<file path="src/rtl/reshape_level_sequencer_pkg.sv">
// Shared definitions for the level sequencer: width helpers, state encoding
// and the runtime active-level clamp.
package reshape_level_sequencer_pkg;

    typedef enum logic {
        IDLE = 1'b0,
        EMIT = 1'b1
    } seq_state_t;

    // Level index width; a single-level build still needs one bit.
    function automatic int lvl_width(input int levels);
        return (levels <= 1) ? 1 : $clog2(levels);
    endfunction

    function automatic int cfg_width(input int levels);
        return $clog2(levels + 1);
    endfunction

    // Zero or an over-range request runs every synthesized level.
    function automatic int eff_levels(input int cfg, input int levels);
        return (cfg == 0 || cfg > levels) ? levels : cfg;
    endfunction

endpackage

</file>
<file path="src/rtl/reshape_level_sequencer_reshape.sv">
// Combinational bit-plane reshape: lane-interleaved word in, level-major planes out.
module reshape_level_sequencer_reshape #(
    parameter int BINARY_LEVELS = 2,
    parameter int SIMD_WIDTH    = 32
) (
    input  logic [SIMD_WIDTH*BINARY_LEVELS-1:0] i_data,
    output logic [SIMD_WIDTH*BINARY_LEVELS-1:0] o_planes
);

    // Input bit LEVELS*i+l (lane i, level l) lands at plane l, bit i.
    for (genvar l = 0; l < BINARY_LEVELS; l++) begin : g_level
        for (genvar i = 0; i < SIMD_WIDTH; i++) begin : g_lane
            assign o_planes[SIMD_WIDTH*l + i] = i_data[BINARY_LEVELS*i + l];
        end
    end

endmodule

</file>
<file path="src/rtl/reshape_level_sequencer.sv">
// Holds one reshaped activation word and emits one level plane per cycle
// under valid/ready backpressure, honouring a runtime active-level count.
module reshape_level_sequencer
    import reshape_level_sequencer_pkg::*;
#(
    parameter int BINARY_LEVELS = 2,
    parameter int SIMD_WIDTH    = 32,
    localparam int LW = lvl_width(BINARY_LEVELS),
    localparam int CW = cfg_width(BINARY_LEVELS)
) (
    input  logic                                ap_clk,
    input  logic                                ap_rst_n,
    input  logic [CW-1:0]                       cfg_levels,
    input  logic [SIMD_WIDTH*BINARY_LEVELS-1:0] in_data,
    input  logic                                in_valid,
    output logic                                in_ready,
    output logic [SIMD_WIDTH-1:0]               out_data,
    output logic [LW-1:0]                       out_level,
    output logic                                out_last,
    output logic                                out_valid,
    input  logic                                out_ready,
    output logic                                busy
);

    seq_state_t                         r_state;
    logic [LW-1:0]                      r_lvl;
    logic [CW-1:0]                      r_nlev;
    logic [SIMD_WIDTH*BINARY_LEVELS-1:0] r_buf;

    logic [SIMD_WIDTH*BINARY_LEVELS-1:0] w_planes;
    logic [CW-1:0]                      w_eff_nlev;
    logic [LW-1:0]                      w_last_lvl;
    logic                               w_emit;
    logic                               w_accept;

    reshape_level_sequencer_reshape #(
        .BINARY_LEVELS (BINARY_LEVELS),
        .SIMD_WIDTH    (SIMD_WIDTH)
    ) u_reshape (
        .i_data   (in_data),
        .o_planes (w_planes)
    );

    assign w_eff_nlev = CW'(eff_levels(int'(cfg_levels), BINARY_LEVELS));
    // nlev never exceeds BINARY_LEVELS, so nlev-1 always fits the level index.
    assign w_last_lvl = LW'(r_nlev - CW'(1));
    assign w_emit     = (r_state == EMIT);

    assign out_valid  = w_emit;
    assign busy       = w_emit;
    assign out_level  = r_lvl;
    assign out_data   = r_buf[SIMD_WIDTH*int'(r_lvl) +: SIMD_WIDTH];
    assign out_last   = w_emit && (r_lvl == w_last_lvl);

    // A new word may enter in the same cycle the last plane leaves.
    assign in_ready   = !w_emit || (out_ready && out_last);
    assign w_accept   = in_valid && in_ready;

    // NOTE: state registers use non-blocking assignments so every register
    // samples pre-edge values regardless of statement order.
    always_ff @(posedge ap_clk or negedge ap_rst_n) begin
        if (!ap_rst_n) begin
            r_state <= IDLE;
            r_lvl   <= '0;
            r_nlev  <= CW'(BINARY_LEVELS);
            r_buf   <= '0;
        end else if (w_accept) begin
            r_state <= EMIT;
            r_lvl   <= '0;
            r_nlev  <= w_eff_nlev;
            r_buf   <= w_planes;
        end else if (w_emit && out_ready) begin
            if (out_last) begin
                r_state <= IDLE;
            end else begin
                r_lvl <= r_lvl + LW'(1);
            end
        end
    end

endmodule

</file>
<file path="config.mk">
export PLATFORM = ihp-sg13g2
export DESIGN_NAME = reshape_level_sequencer
export DESIGN_NICKNAME = d
export VERILOG_FILES = /design/src/rtl/reshape_level_sequencer_pkg.sv /design/src/rtl/reshape_level_sequencer_reshape.sv /design/src/rtl/reshape_level_sequencer.sv
export SDC_FILE = /design/constraint.sdc
export NUM_CORES = 1
export LEC_CHECK = 0
export ABC_CLOCK_PERIOD_IN_PS = 1300
export BUFFER_PORTS_ARGS = -buffer_cell sg13g2_buf_4
export CAP_MARGIN = 0
export CORE_ASPECT_RATIO = 1.1
export CORE_MARGIN = 20
export CORE_UTILIZATION = 30
export CTS_CLUSTER_SIZE = 4
export DETAILED_ROUTE_END_ITERATION = 10
export PLACE_DENSITY = 0.61
export SLEW_MARGIN = 5
export SYNTH_ARGS = -nofsm -noshare
export SYNTH_HDL_FRONTEND = slang
export SYNTH_SLANG_ARGS = --single-unit
</file>
<file path="constraint.sdc">
create_clock -name ap_clk -period 1.3 [get_ports ap_clk]
set_clock_uncertainty 0.05 [all_clocks]
set_input_delay 0.13 -clock ap_clk [delete_from_list [all_inputs] [get_ports ap_clk]]
set_output_delay 0.13 -clock ap_clk [all_outputs]
set_load 0.01 [all_outputs]
</file>
==> results of run 1 <==
placed cells by master (no fill, tap or decap):
master         Yosys  layout
o21ai_1            5       5
nor2b_1            4       4
nor2_1             1       1
xnor2_1            1       1
mux2_1            96      96
a221oi_1           1       1
dlygate4sd3_1      0      67
nand2_1            2       2
buf_2              0       8
buf_4              0     112
nand2b_1           3       3
buf_8              8      20
buf_1              4      17
dfrbpq_2           0       1
a22oi_1            1       1
dfrbpq_1          67      66
a21oi_1            1       1
inv_1              4      17
cell families after synthesis:
| group | share of synthesized area [%] |
|---|---|
| xor gates and xnor gates | 0.267 |
| muxes | 32.0 |
| AOI/OAI and AO/OA | 1.47 |
| and+or+nand+nor | 1.57 |
| DFF | 60.3 |
| buffers and inverters | 4.40 |
cell type report:
| cell class | count | area, µm² |
|---|---|---|
| multi-input cells | 115 | 1920 |
| inverters | 4 | 21.8 |
| clock inverters | 13 | 70.8 |
| repair buffers | 207 | 3000 |
| clock buffers | 17 | 392 |
| flip-flops and latches | 67 | 3280 |
| fillers | 923 | 8750 |
repair_timing:
action,4_1_cts,5_1_grt
endpoints found under the setup margin,27,44
hold endpoints to repair,67,0
gates resized for setup,6,7
hold buffers,67,0
pin swaps,0,0
worst reg2reg max path: cells and delay by family (launching register included):
kind	cells	stage delay, ns
compound gates	1	0.15
flops	1	0.21
xor+xnor	1	0.14
mux	1	0.19
buf+inv	2	0.34
per-stage QoR:
step           hold WS [ns]  instances  setup TNS (ns)
2_1_floorplan         0.177        198               0
3_3_place_gp          0.258        326               0
3_5_place_dp          0.260        326               0
4_1_cts             0.00613        423         -0.0354
5_1_grt             0.00249        423         -0.0335
6_report             0.0171        423               0
power by group:
part,total (W),internal [W],switching [W]
Clock,0.00155,0.000955,0.000594
Sequential,0.00450,0.00417,0.000331
Combinational,0.00337,0.00226,0.00111
state kept, by name, summed over array words and instances, names as in the netlist:
name	flops
r_buf	64
r_nlev	1
out_level	1
busy	1
path summary, 6_finish.rpt:
| kind | slack, ns | end | startpoint | cells past startpoint |
|---|---|---|---|---|
| worst min register to register | 0.27 | r_buf[23]$_DFFE_PN0P_ | r_buf[23]$_DFFE_PN0P_ | 1 |
| min in group asynchronous | 0.08 | r_buf[22]$_DFFE_PN0P_ | ap_rst_n | 2 |
| max in group asynchronous | 0.82 | r_buf[50]$_DFFE_PN0P_ | ap_rst_n | 3 |
| worst max-delay path | 0.1 | out_data[15] | out_level$_DFFE_PN0P_ | 4 |
| worst max register to register | 0.1 | r_buf[37]$_DFFE_PN0P_ | r_nlev[0]$_DFFE_PN0P_ | 5 |
| worst min-delay path | 0.02 | r_nlev[0]$_DFFE_PN0P_ | cfg_levels[0] | 4 |
routing by layer:
layer / GRT usage (%) / vias up / share of wire [%]
Metal5: 0 / - / 0
Metal4: 0 / 0 / 0.13
Metal3: 8.66 / 2 / 45
Metal2: 13.2 / 946 / 55
Metal1: - / 1200 / -
==> impl_metrics.tcl, run 1 <==
set metrics [dict create \
    finalMaxSlewViolations 0 \
    wl_metal3_mm 5.28 \
    syn_inst 198 \
    grt_max_degree 17 \
    placed_area_mm2 0.00706 \
    cp_slowest_cell "dfrbpq_2" \
    violations "fanout limit" \
    cts-buffers-inserted 17 \
    yosysMostFrequentCell "mux2_1" \
    max_freq_ghz 0.830 \
    power.leakage_nw 642 \
    finalCritPeriodShare_pct 92.6 \
    arrival_ns 1.02 \
    setup_viol 0 \
    synth_area_leaders "dfrbpq_1 60%, mux2_1 32%, buf_8 3.5%" \
    grt-ovfl-total 0 \
    io_buffers 106 \
    dieArea_mm2 0.0305 \
    wl_mm 11.7 \
    end_kind "output pin" \
    postCtsSetupRepairBufs 0 \
    slew_headroom_pct 90.9 \
    peakVddDrop_uv 17200 \
    critical_path.startpoint_type "flip-flop" \
    ys_warn_count 1 \
    vias 2148 \
    grt_usage_pct 5.34 \
    holdCritPathClass "input pin to flip-flop" \
    finish.utilization_pct 49.8 \
    yosysTopAreaCellShare_pct 60.3 \
    die_height_um 181 \
    finalNetCount 482 \
    cts.sink_count 67 \
    synth_cell_types 14 \
    tritoncts "built" \
    clk_pin_slew_worst_paths_ns 0.03 \
    period_needed_ns 1.20 \
    area_growth_pct 59.6 \
    postSynthRegisterBits 67 \
    clk_latency_ns 0.33 \
    hold_viol 0 \
    rows 36 \
    place.gp.congestion 0.535 \
    rsz0062_at_grt "true" \
    worst-slew-pin-transition_ns 0.228 \
    crit_top_cell "buf_4" \
    synth_seq_area_share_pct 60.3 \
    drt-metal2-wl_mm 6.45 \
    dp_hpwl_mm 8.76 \
    cp_max_fo 8 \
    cp_cell_sequence "buf_8 > buf_4 > mux2_1 > buf_4" \
    avgRoutedWirePerCell_um 27.8 \
    clk_path_buf_depth 2 \
    antenna_found_initial 0 \
    crit_type "flip-flop to output pin" \
    antennaDiodeCount 0 \
    layout_setup_ws_ns 0.0958 \
    drt-initial-drc-count 55 \
    yosysTopAreaCell "dfrbpq_1" \
    drv_fanout 1 \
    slowest_delay_ns 0.21 \
    drc 0 \
    status "finished, violations left" \
    crit_family "buffers and inverters" \
    ant_nets 0 \
    max-cap-violations 0 \
    synth_common_cells "96 x mux2_1, 67 x dfrbpq_1, 8 x buf_8, 5 x o21ai_1" \
    ioPinCount 107 \
    wl_metal4_um 15 \
    tap_cells 0 \
    core-area_mm2 0.0174 \
    cp_num_buf_inv 3 \
    required_ns 1.12 \
    die_w_um 168 \
    viasPerCell 5.08 \
    finalPower_w 0.00942 \
    start_util_pct 31.2 \
    dp_slack_ns 0.0794 \
    grt_pass1_wl_mm 18.0 \
    power_density_mw_per_mm2 1080 \
    syn_area_mm2 0.00544 \
    grt_pass1_vias 2569 \
    first_pass_iters 5 \
    finalInstanceArea_mm2 0.00869 \
    cts_root_buf "buf_4" \
    syn_nets 268 \
    synth-main-ff-cell "dfrbpq_1" \
    synth_area_per_cell_um2 27.5 \
    h-tree-depth 4 \
    layout-drive-gt1-share_pct 33.3 \
]
(Power assumes the default switching activity.)
==> run 2: changes to the inputs <==
- PLACE_DENSITY: 0.61 -> 0.55
==> run 2 against run 1 <==
Net effect: the run still ends with fanout limit unresolved; worst hold slack improved by 0.063 ns; sequential share of layout area increased by 0.063 points; critical path depth unchanged; non-clock buffer count decreased by 2; utilization decreased by 0.083 points; register-to-register slack improved by 0.04 ns; combinational power decreased by 1%.
==> impl_metrics.tcl, run 2 (synthesis results as in run 1) <==
set metrics [dict create \
    min_path_cells 4 \
    ant_nets 0 \
    whs_ns 0.0802 \
    r2r-end "r_buf[37]$_DFFE_PN0P_" \
    max_freq_ghz 0.835 \
    vias 2143 \
    drc 0 \
    layout-drive-gt1-share_pct 33.7 \
    largest-register "r_buf" \
    clk_path_buf_depth 2 \
    layout_commonest_cell "buf_4" \
    io_buffers 106 \
    finalMaxSlewViolations 0 \
    drt-initial-drc-count 40 \
    fillers 945 \
    ff2ff_path_depth 5 \
    avgRoutedWirePerCell_um 27.4 \
    hold_end "r_nlev[0]$_DFFE_PN0P_" \
    finalCritPeriodShare_pct 92.2 \
    setup_viol 0 \
    crit_type "flip-flop to output pin" \
    core-area_mm2 0.0174 \
    final_cell_mix "111 x buf_4, 96 x mux2_1, 69 x dlygate4sd3_1, 66 x dfrbpq_1, 19 x buf_8" \
    tritoncts "built" \
    worst-slew-pin-transition_ns 0.226 \
    grt-ovfl-total 0 \
    h-tree-depth 4 \
    cp_max_fo 7 \
    die_height_um 181 \
    antenna_found_initial 0 \
    max-cap-violations 0 \
    antennaDiodeCount 0 \
    period_needed_ns 1.20 \
    end_kind "output pin" \
    status "finished, violations left" \
    r2r-start "r_nlev[0]$_DFFE_PN0P_" \
    grt_usage_pct 5.32 \
    dieArea_mm2 0.0305 \
    peakVddDrop_uv 17300 \
    finalNetCount 480 \
    grt_pass1_wl_mm 17.9 \
    place.gp.congestion 0.532 \
    cts_root_buf "buf_4" \
    grt_pass1_vias 2639 \
    rows 36 \
    dp_hpwl_mm 8.71 \
    largest_reg_flops 64 \
    holdCritPathClass "input pin to flip-flop" \
    die_w_um 168 \
    slew_headroom_pct 91.0 \
    viasPerCell 5.09 \
    tap_cells 0 \
    drv_fanout 1 \
    power_density_mw_per_mm2 1080 \
    cts.sink_count 67 \
    area_growth_pct 59.3 \
    ioPinCount 107 \
    first_pass_iters 4 \
    cts-buffers-inserted 17 \
    stdcell_count 421 \
    finalSetupTns_ns 0 \
    rsz0062_at_grt "false" \
    critical_path.startpoint_type "flip-flop" \
    grt_max_degree 17 \
    post-place-cells 322 \
    clk_latency_ns 0.33 \
    required_ns 1.12 \
    wl_mm 11.5 \
    violations "fanout limit" \
    start_util_pct 31.2 \
    arrival_ns 1.02 \
    worstHoldStart "cfg_levels[0]" \
    hold_viol 0 \
    clk_pin_slew_worst_paths_ns 0.03 \
    finish.utilization_pct 49.7 \
    power.leakage_nw 637 \
    ff2ff_setup_slack_ns 0.14 \
]
## run 2: cell count changes in the layout (fill, tap and decap cells not counted)
cell	change
buf_4	-1
dlygate4sd3_1	+2
buf_8	-1
buf_1	-5
buf_2	+3
## run 2: power breakdown
part / switching [W] / total [W] / internal, W
clock: 0.000596 / 0.00155 / 0.000956
sequential: 0.000315 / 0.00448 / 0.00417
combinational: 0.00108 / 0.00333 / 0.00224
## run 2: critical path: stages, from the launching register on
cell      delay (ns)
dfrbpq_2        0.21
buf_8           0.10
buf_2           0.11
mux2_1          0.18
buf_4           0.08
## run 2: worst max path at each step
stage	from	end	slack, ns	cells after the start
after floorplan	out_level$_DFFE_PN0P_	r_buf[32]$_DFFE_PN0P_	0.22	6
after global placement	out_level$_DFFE_PN0P_	out_data[0]	0.07	4
after detailed placement	out_level$_DFFE_PN0P_	out_data[0]	0.08	4
after CTS	out_level$_DFFE_PN0P_	out_data[16]	0.006	4
after global routing	out_level$_DFFE_PN0P_	out_data[12]	0.02	4
final	out_level$_DFFE_PN0P_	out_data[31]	0.10	4
## run 2: layer usage
layer | GRT usage, % | part of all wire, % | vias to the layer above | routed length (µm)
Metal5 | 0 | 0 | - | 0
Metal4 | 0 | 0.11 | 0 | 13
Metal3 | 8.67 | 46 | 2 | 5300
Metal2 | 13.1 | 54 | 944 | 6220
Metal1 | - | - | 1197 | -
## run 2: through the flow
stage / power [W] / setup slack [ns] / instance area, µm²
after detailed placement: 0.00768 / 0.0837 / 7010
after global routing: 0.00986 / 0.0205 / 8670
after global placement: 0.00766 / 0.0687 / 7010
after CTS: 0.00947 / 0.00628 / 8650
after floorplan: 0.00629 / 0.216 / 5440
final: 0.00936 / 0.102 / 8670
## run 2: what timing repair did
item	CTS	global route
hold buffers	69	0
endpoints found under the hold margin	68	0
setup buffers	0	0
gates cloned	0	0
setup endpoints to repair	23	21
gates resized for setup	12	3
## run 2: layout make-up
cell class	instances	area, µm²	area share, %
sequential	67	3280	37.9
timing repair buffer	205	2980	34.4
multi-input combinational	115	1920	22.2
clock buffer	17	392	4.52
clock inverter	13	70.8	0.816
inverter	4	21.8	0.251
==> run 3: changes to the inputs <==
- HOLD_SLACK_MARGIN: not set -> 0.06
- PLACE_DENSITY: 0.55 -> not set
- PLACE_DENSITY_LB_ADDON: not set -> 0.3
==> run 3 against run 2 <==
Net effect: the flow still finishes with violations (fanout limit); utilization grew 0.52 points; design area grew 1.0%; combinational power rose by 3%; non-clock buffer count rose by 2; final cell count rose by 0.48%; global-route usage up 0.15 points; worst setup slack got worse by 0.0054 ns; flip-flop and latch count unchanged; critical endpoint is now r_buf[47]$_DFFE_PN0P_; highest routed layer unchanged.
==> impl_metrics.tcl, run 3 (synthesis results as in run 1) <==
set metrics [dict create \
    status "finished, violations left" \
    violations "fanout limit" \
    cp_slowest_cell "dfrbpq_1" \
    hold_viol 0 \
    antennaDiodeCount 0 \
    finalInstanceArea_mm2 0.00876 \
    slew_headroom_pct 90.9 \
    cp_num_buf_inv 3 \
    first_pass_iters 4 \
    rows 36 \
    max-cap-violations 0 \
    arrival_ns 1.37 \
    crit_top_cell "buf_8" \
    tap_cells 0 \
    grt_max_degree 17 \
    cts-buffers-inserted 17 \
    required_ns 1.46 \
    grt_pass1_vias 2602 \
    start_util_pct 31.2 \
    min_path_cells 1 \
    ant_nets 0 \
    power.leakage_nw 643 \
    viasPerCell 5.17 \
    worstHoldStart "r_buf[62]$_DFFE_PN0P_" \
    end_kind "flip-flop" \
    clk_latency_ns 0.34 \
    die_w_um 168 \
    layout-drive-gt1-share_pct 33.1 \
    r2r-start "r_nlev[0]$_DFFE_PN0P_" \
    hold_end "r_buf[62]$_DFFE_PN0P_" \
    h-tree-depth 4 \
    finish.utilization_pct 50.2 \
    postCtsSetupRepairBufs 0 \
    power_density_mw_per_mm2 1080 \
    clk_path_buf_depth 2 \
    slowest_delay_ns 0.21 \
    max_freq_ghz 0.831 \
    placed_area_mm2 0.00708 \
    wl_mm 11.9 \
    drv_fanout 1 \
    setup_viol 0 \
    finalPower_w 0.00947 \
    clk_pin_slew_worst_paths_ns 0.03 \
    finalCritPeriodShare_pct 92.6 \
    worst-slew-pin-transition_ns 0.227 \
    r2r-end "r_buf[47]$_DFFE_PN0P_" \
    crit_family "buffers and inverters" \
    cp_cell_sequence "xnor2_1 > o21ai_1 > buf_8 > buf_8 > buf_4 > mux2_1" \
    finalSetupTns_ns 0 \
    largest-register "r_buf" \
    period_needed_ns 1.20 \
    layout_commonest_cell "buf_4" \
    grt-ovfl-total 0 \
    largest_reg_flops 64 \
    antenna_found_initial 0 \
    io_buffers 106 \
    grt_pass1_wl_mm 18.3 \
    crit_type "flip-flop to flip-flop" \
    drt-initial-drc-count 43 \
    fillers 907 \
    place.gp.congestion 0.540 \
    core-area_mm2 0.0174 \
    avgRoutedWirePerCell_um 28.1 \
    cts_root_buf "buf_4" \
    cts.sink_count 67 \
    layout_setup_ws_ns 0.0966 \
    drc 0 \
    finalNetCount 482 \
    rsz0062_at_grt "false" \
    dp_hpwl_mm 8.61 \
    grt_usage_pct 5.47 \
    vias 2189 \
    ff2ff_setup_slack_ns 0.1 \
    holdCritPathClass "flip-flop to flip-flop" \
    tritoncts "built" \
    finalMaxSlewViolations 0 \
    critical_path.startpoint_type "flip-flop" \
    ioPinCount 107 \
    dieArea_mm2 0.0305 \
    final_cell_mix "108 x buf_4, 96 x mux2_1, 70 x dlygate4sd3_1, 66 x dfrbpq_1, 25 x buf_8" \
    ff2ff_path_depth 6 \
    peakVddDrop_uv 12200 \
    cp_max_fo 8 \
    die_height_um 181 \
    area_growth_pct 61.0 \
    dp_slack_ns 0.0705 \
]
## run 3: changes by cell type in the layout (fill, tap and decap cells not counted), sizes merged
cell         change
buf              +1
dlygate4sd3      +1
## run 3: final cells by class
cell class              count  area, µm²  share of cell area, %
flip-flops and latches     67       3280                   37.5
repair buffers            207       3070                   35.1
multi-input cells         115       1920                   21.9
clock buffers              17        392                   4.47
clock inverters            13       70.8                  0.808
inverters                   4       21.8                  0.248
## run 3: per-stage QoR
stage	std cells	hold WS, ns
CTS	423	0.270
detailed placement	323	0.259
global placement	323	0.259
finish	423	0.266
global route	423	0.263
floorplan	198	0.177
## run 3: how the worst max path moves through the flow
stage | from | endpoint | slack [ns] | cells past startpoint
5_1_grt | r_nlev[0]$_DFFE_PN0P_ | r_buf[37]$_DFFE_PN0P_ | 0.004 | 6
3_3_place_gp | out_level$_DFFE_PN0P_ | out_data[8] | 0.08 | 4
3_5_place_dp | r_nlev[0]$_DFFE_PN0P_ | r_buf[21]$_DFFE_PN0P_ | 0.07 | 5
4_1_cts | out_level$_DFFE_PN0P_ | out_data[13] | -0.02 | 4
2_1_floorplan | out_level$_DFFE_PN0P_ | r_buf[32]$_DFFE_PN0P_ | 0.22 | 6
6_report | r_nlev[0]$_DFFE_PN0P_ | r_buf[47]$_DFFE_PN0P_ | 0.1 | 6
## run 3: what timing repair did
action	CTS	global route
pin swaps	0	1
resized for setup	8	10
cloned	0	0
setup endpoints to repair	31	45
hold buffers	70	0
hold endpoints to repair	70	0
## run 3: report_power, final
group / total, W / internal (W) / switching, W
logic: 0.00343 / 0.00231 / 0.00112
registers: 0.00448 / 0.00417 / 0.000310
clock network: 0.00156 / 0.000956 / 0.000599
## run 3: metal layers
layer   part of all wire, %  track usage (%)  wire, µm  vias to the layer above
Metal5                    0                0         0                        -
Metal4                 0.21                0        25                        0
Metal3                   44             8.65      5220                        6
Metal2                   56             13.8      6660                      984
Metal1                    -                -         -                     1199
## run 3: worst reg2reg max path, stage by stage, from the launching register on
cell and delay [ns]:
dfrbpq_1 0.21, xnor2_1 0.15, o21ai_1 0.16, buf_8 0.13, buf_8 0.09, buf_4 0.13
mux2_1 0.17
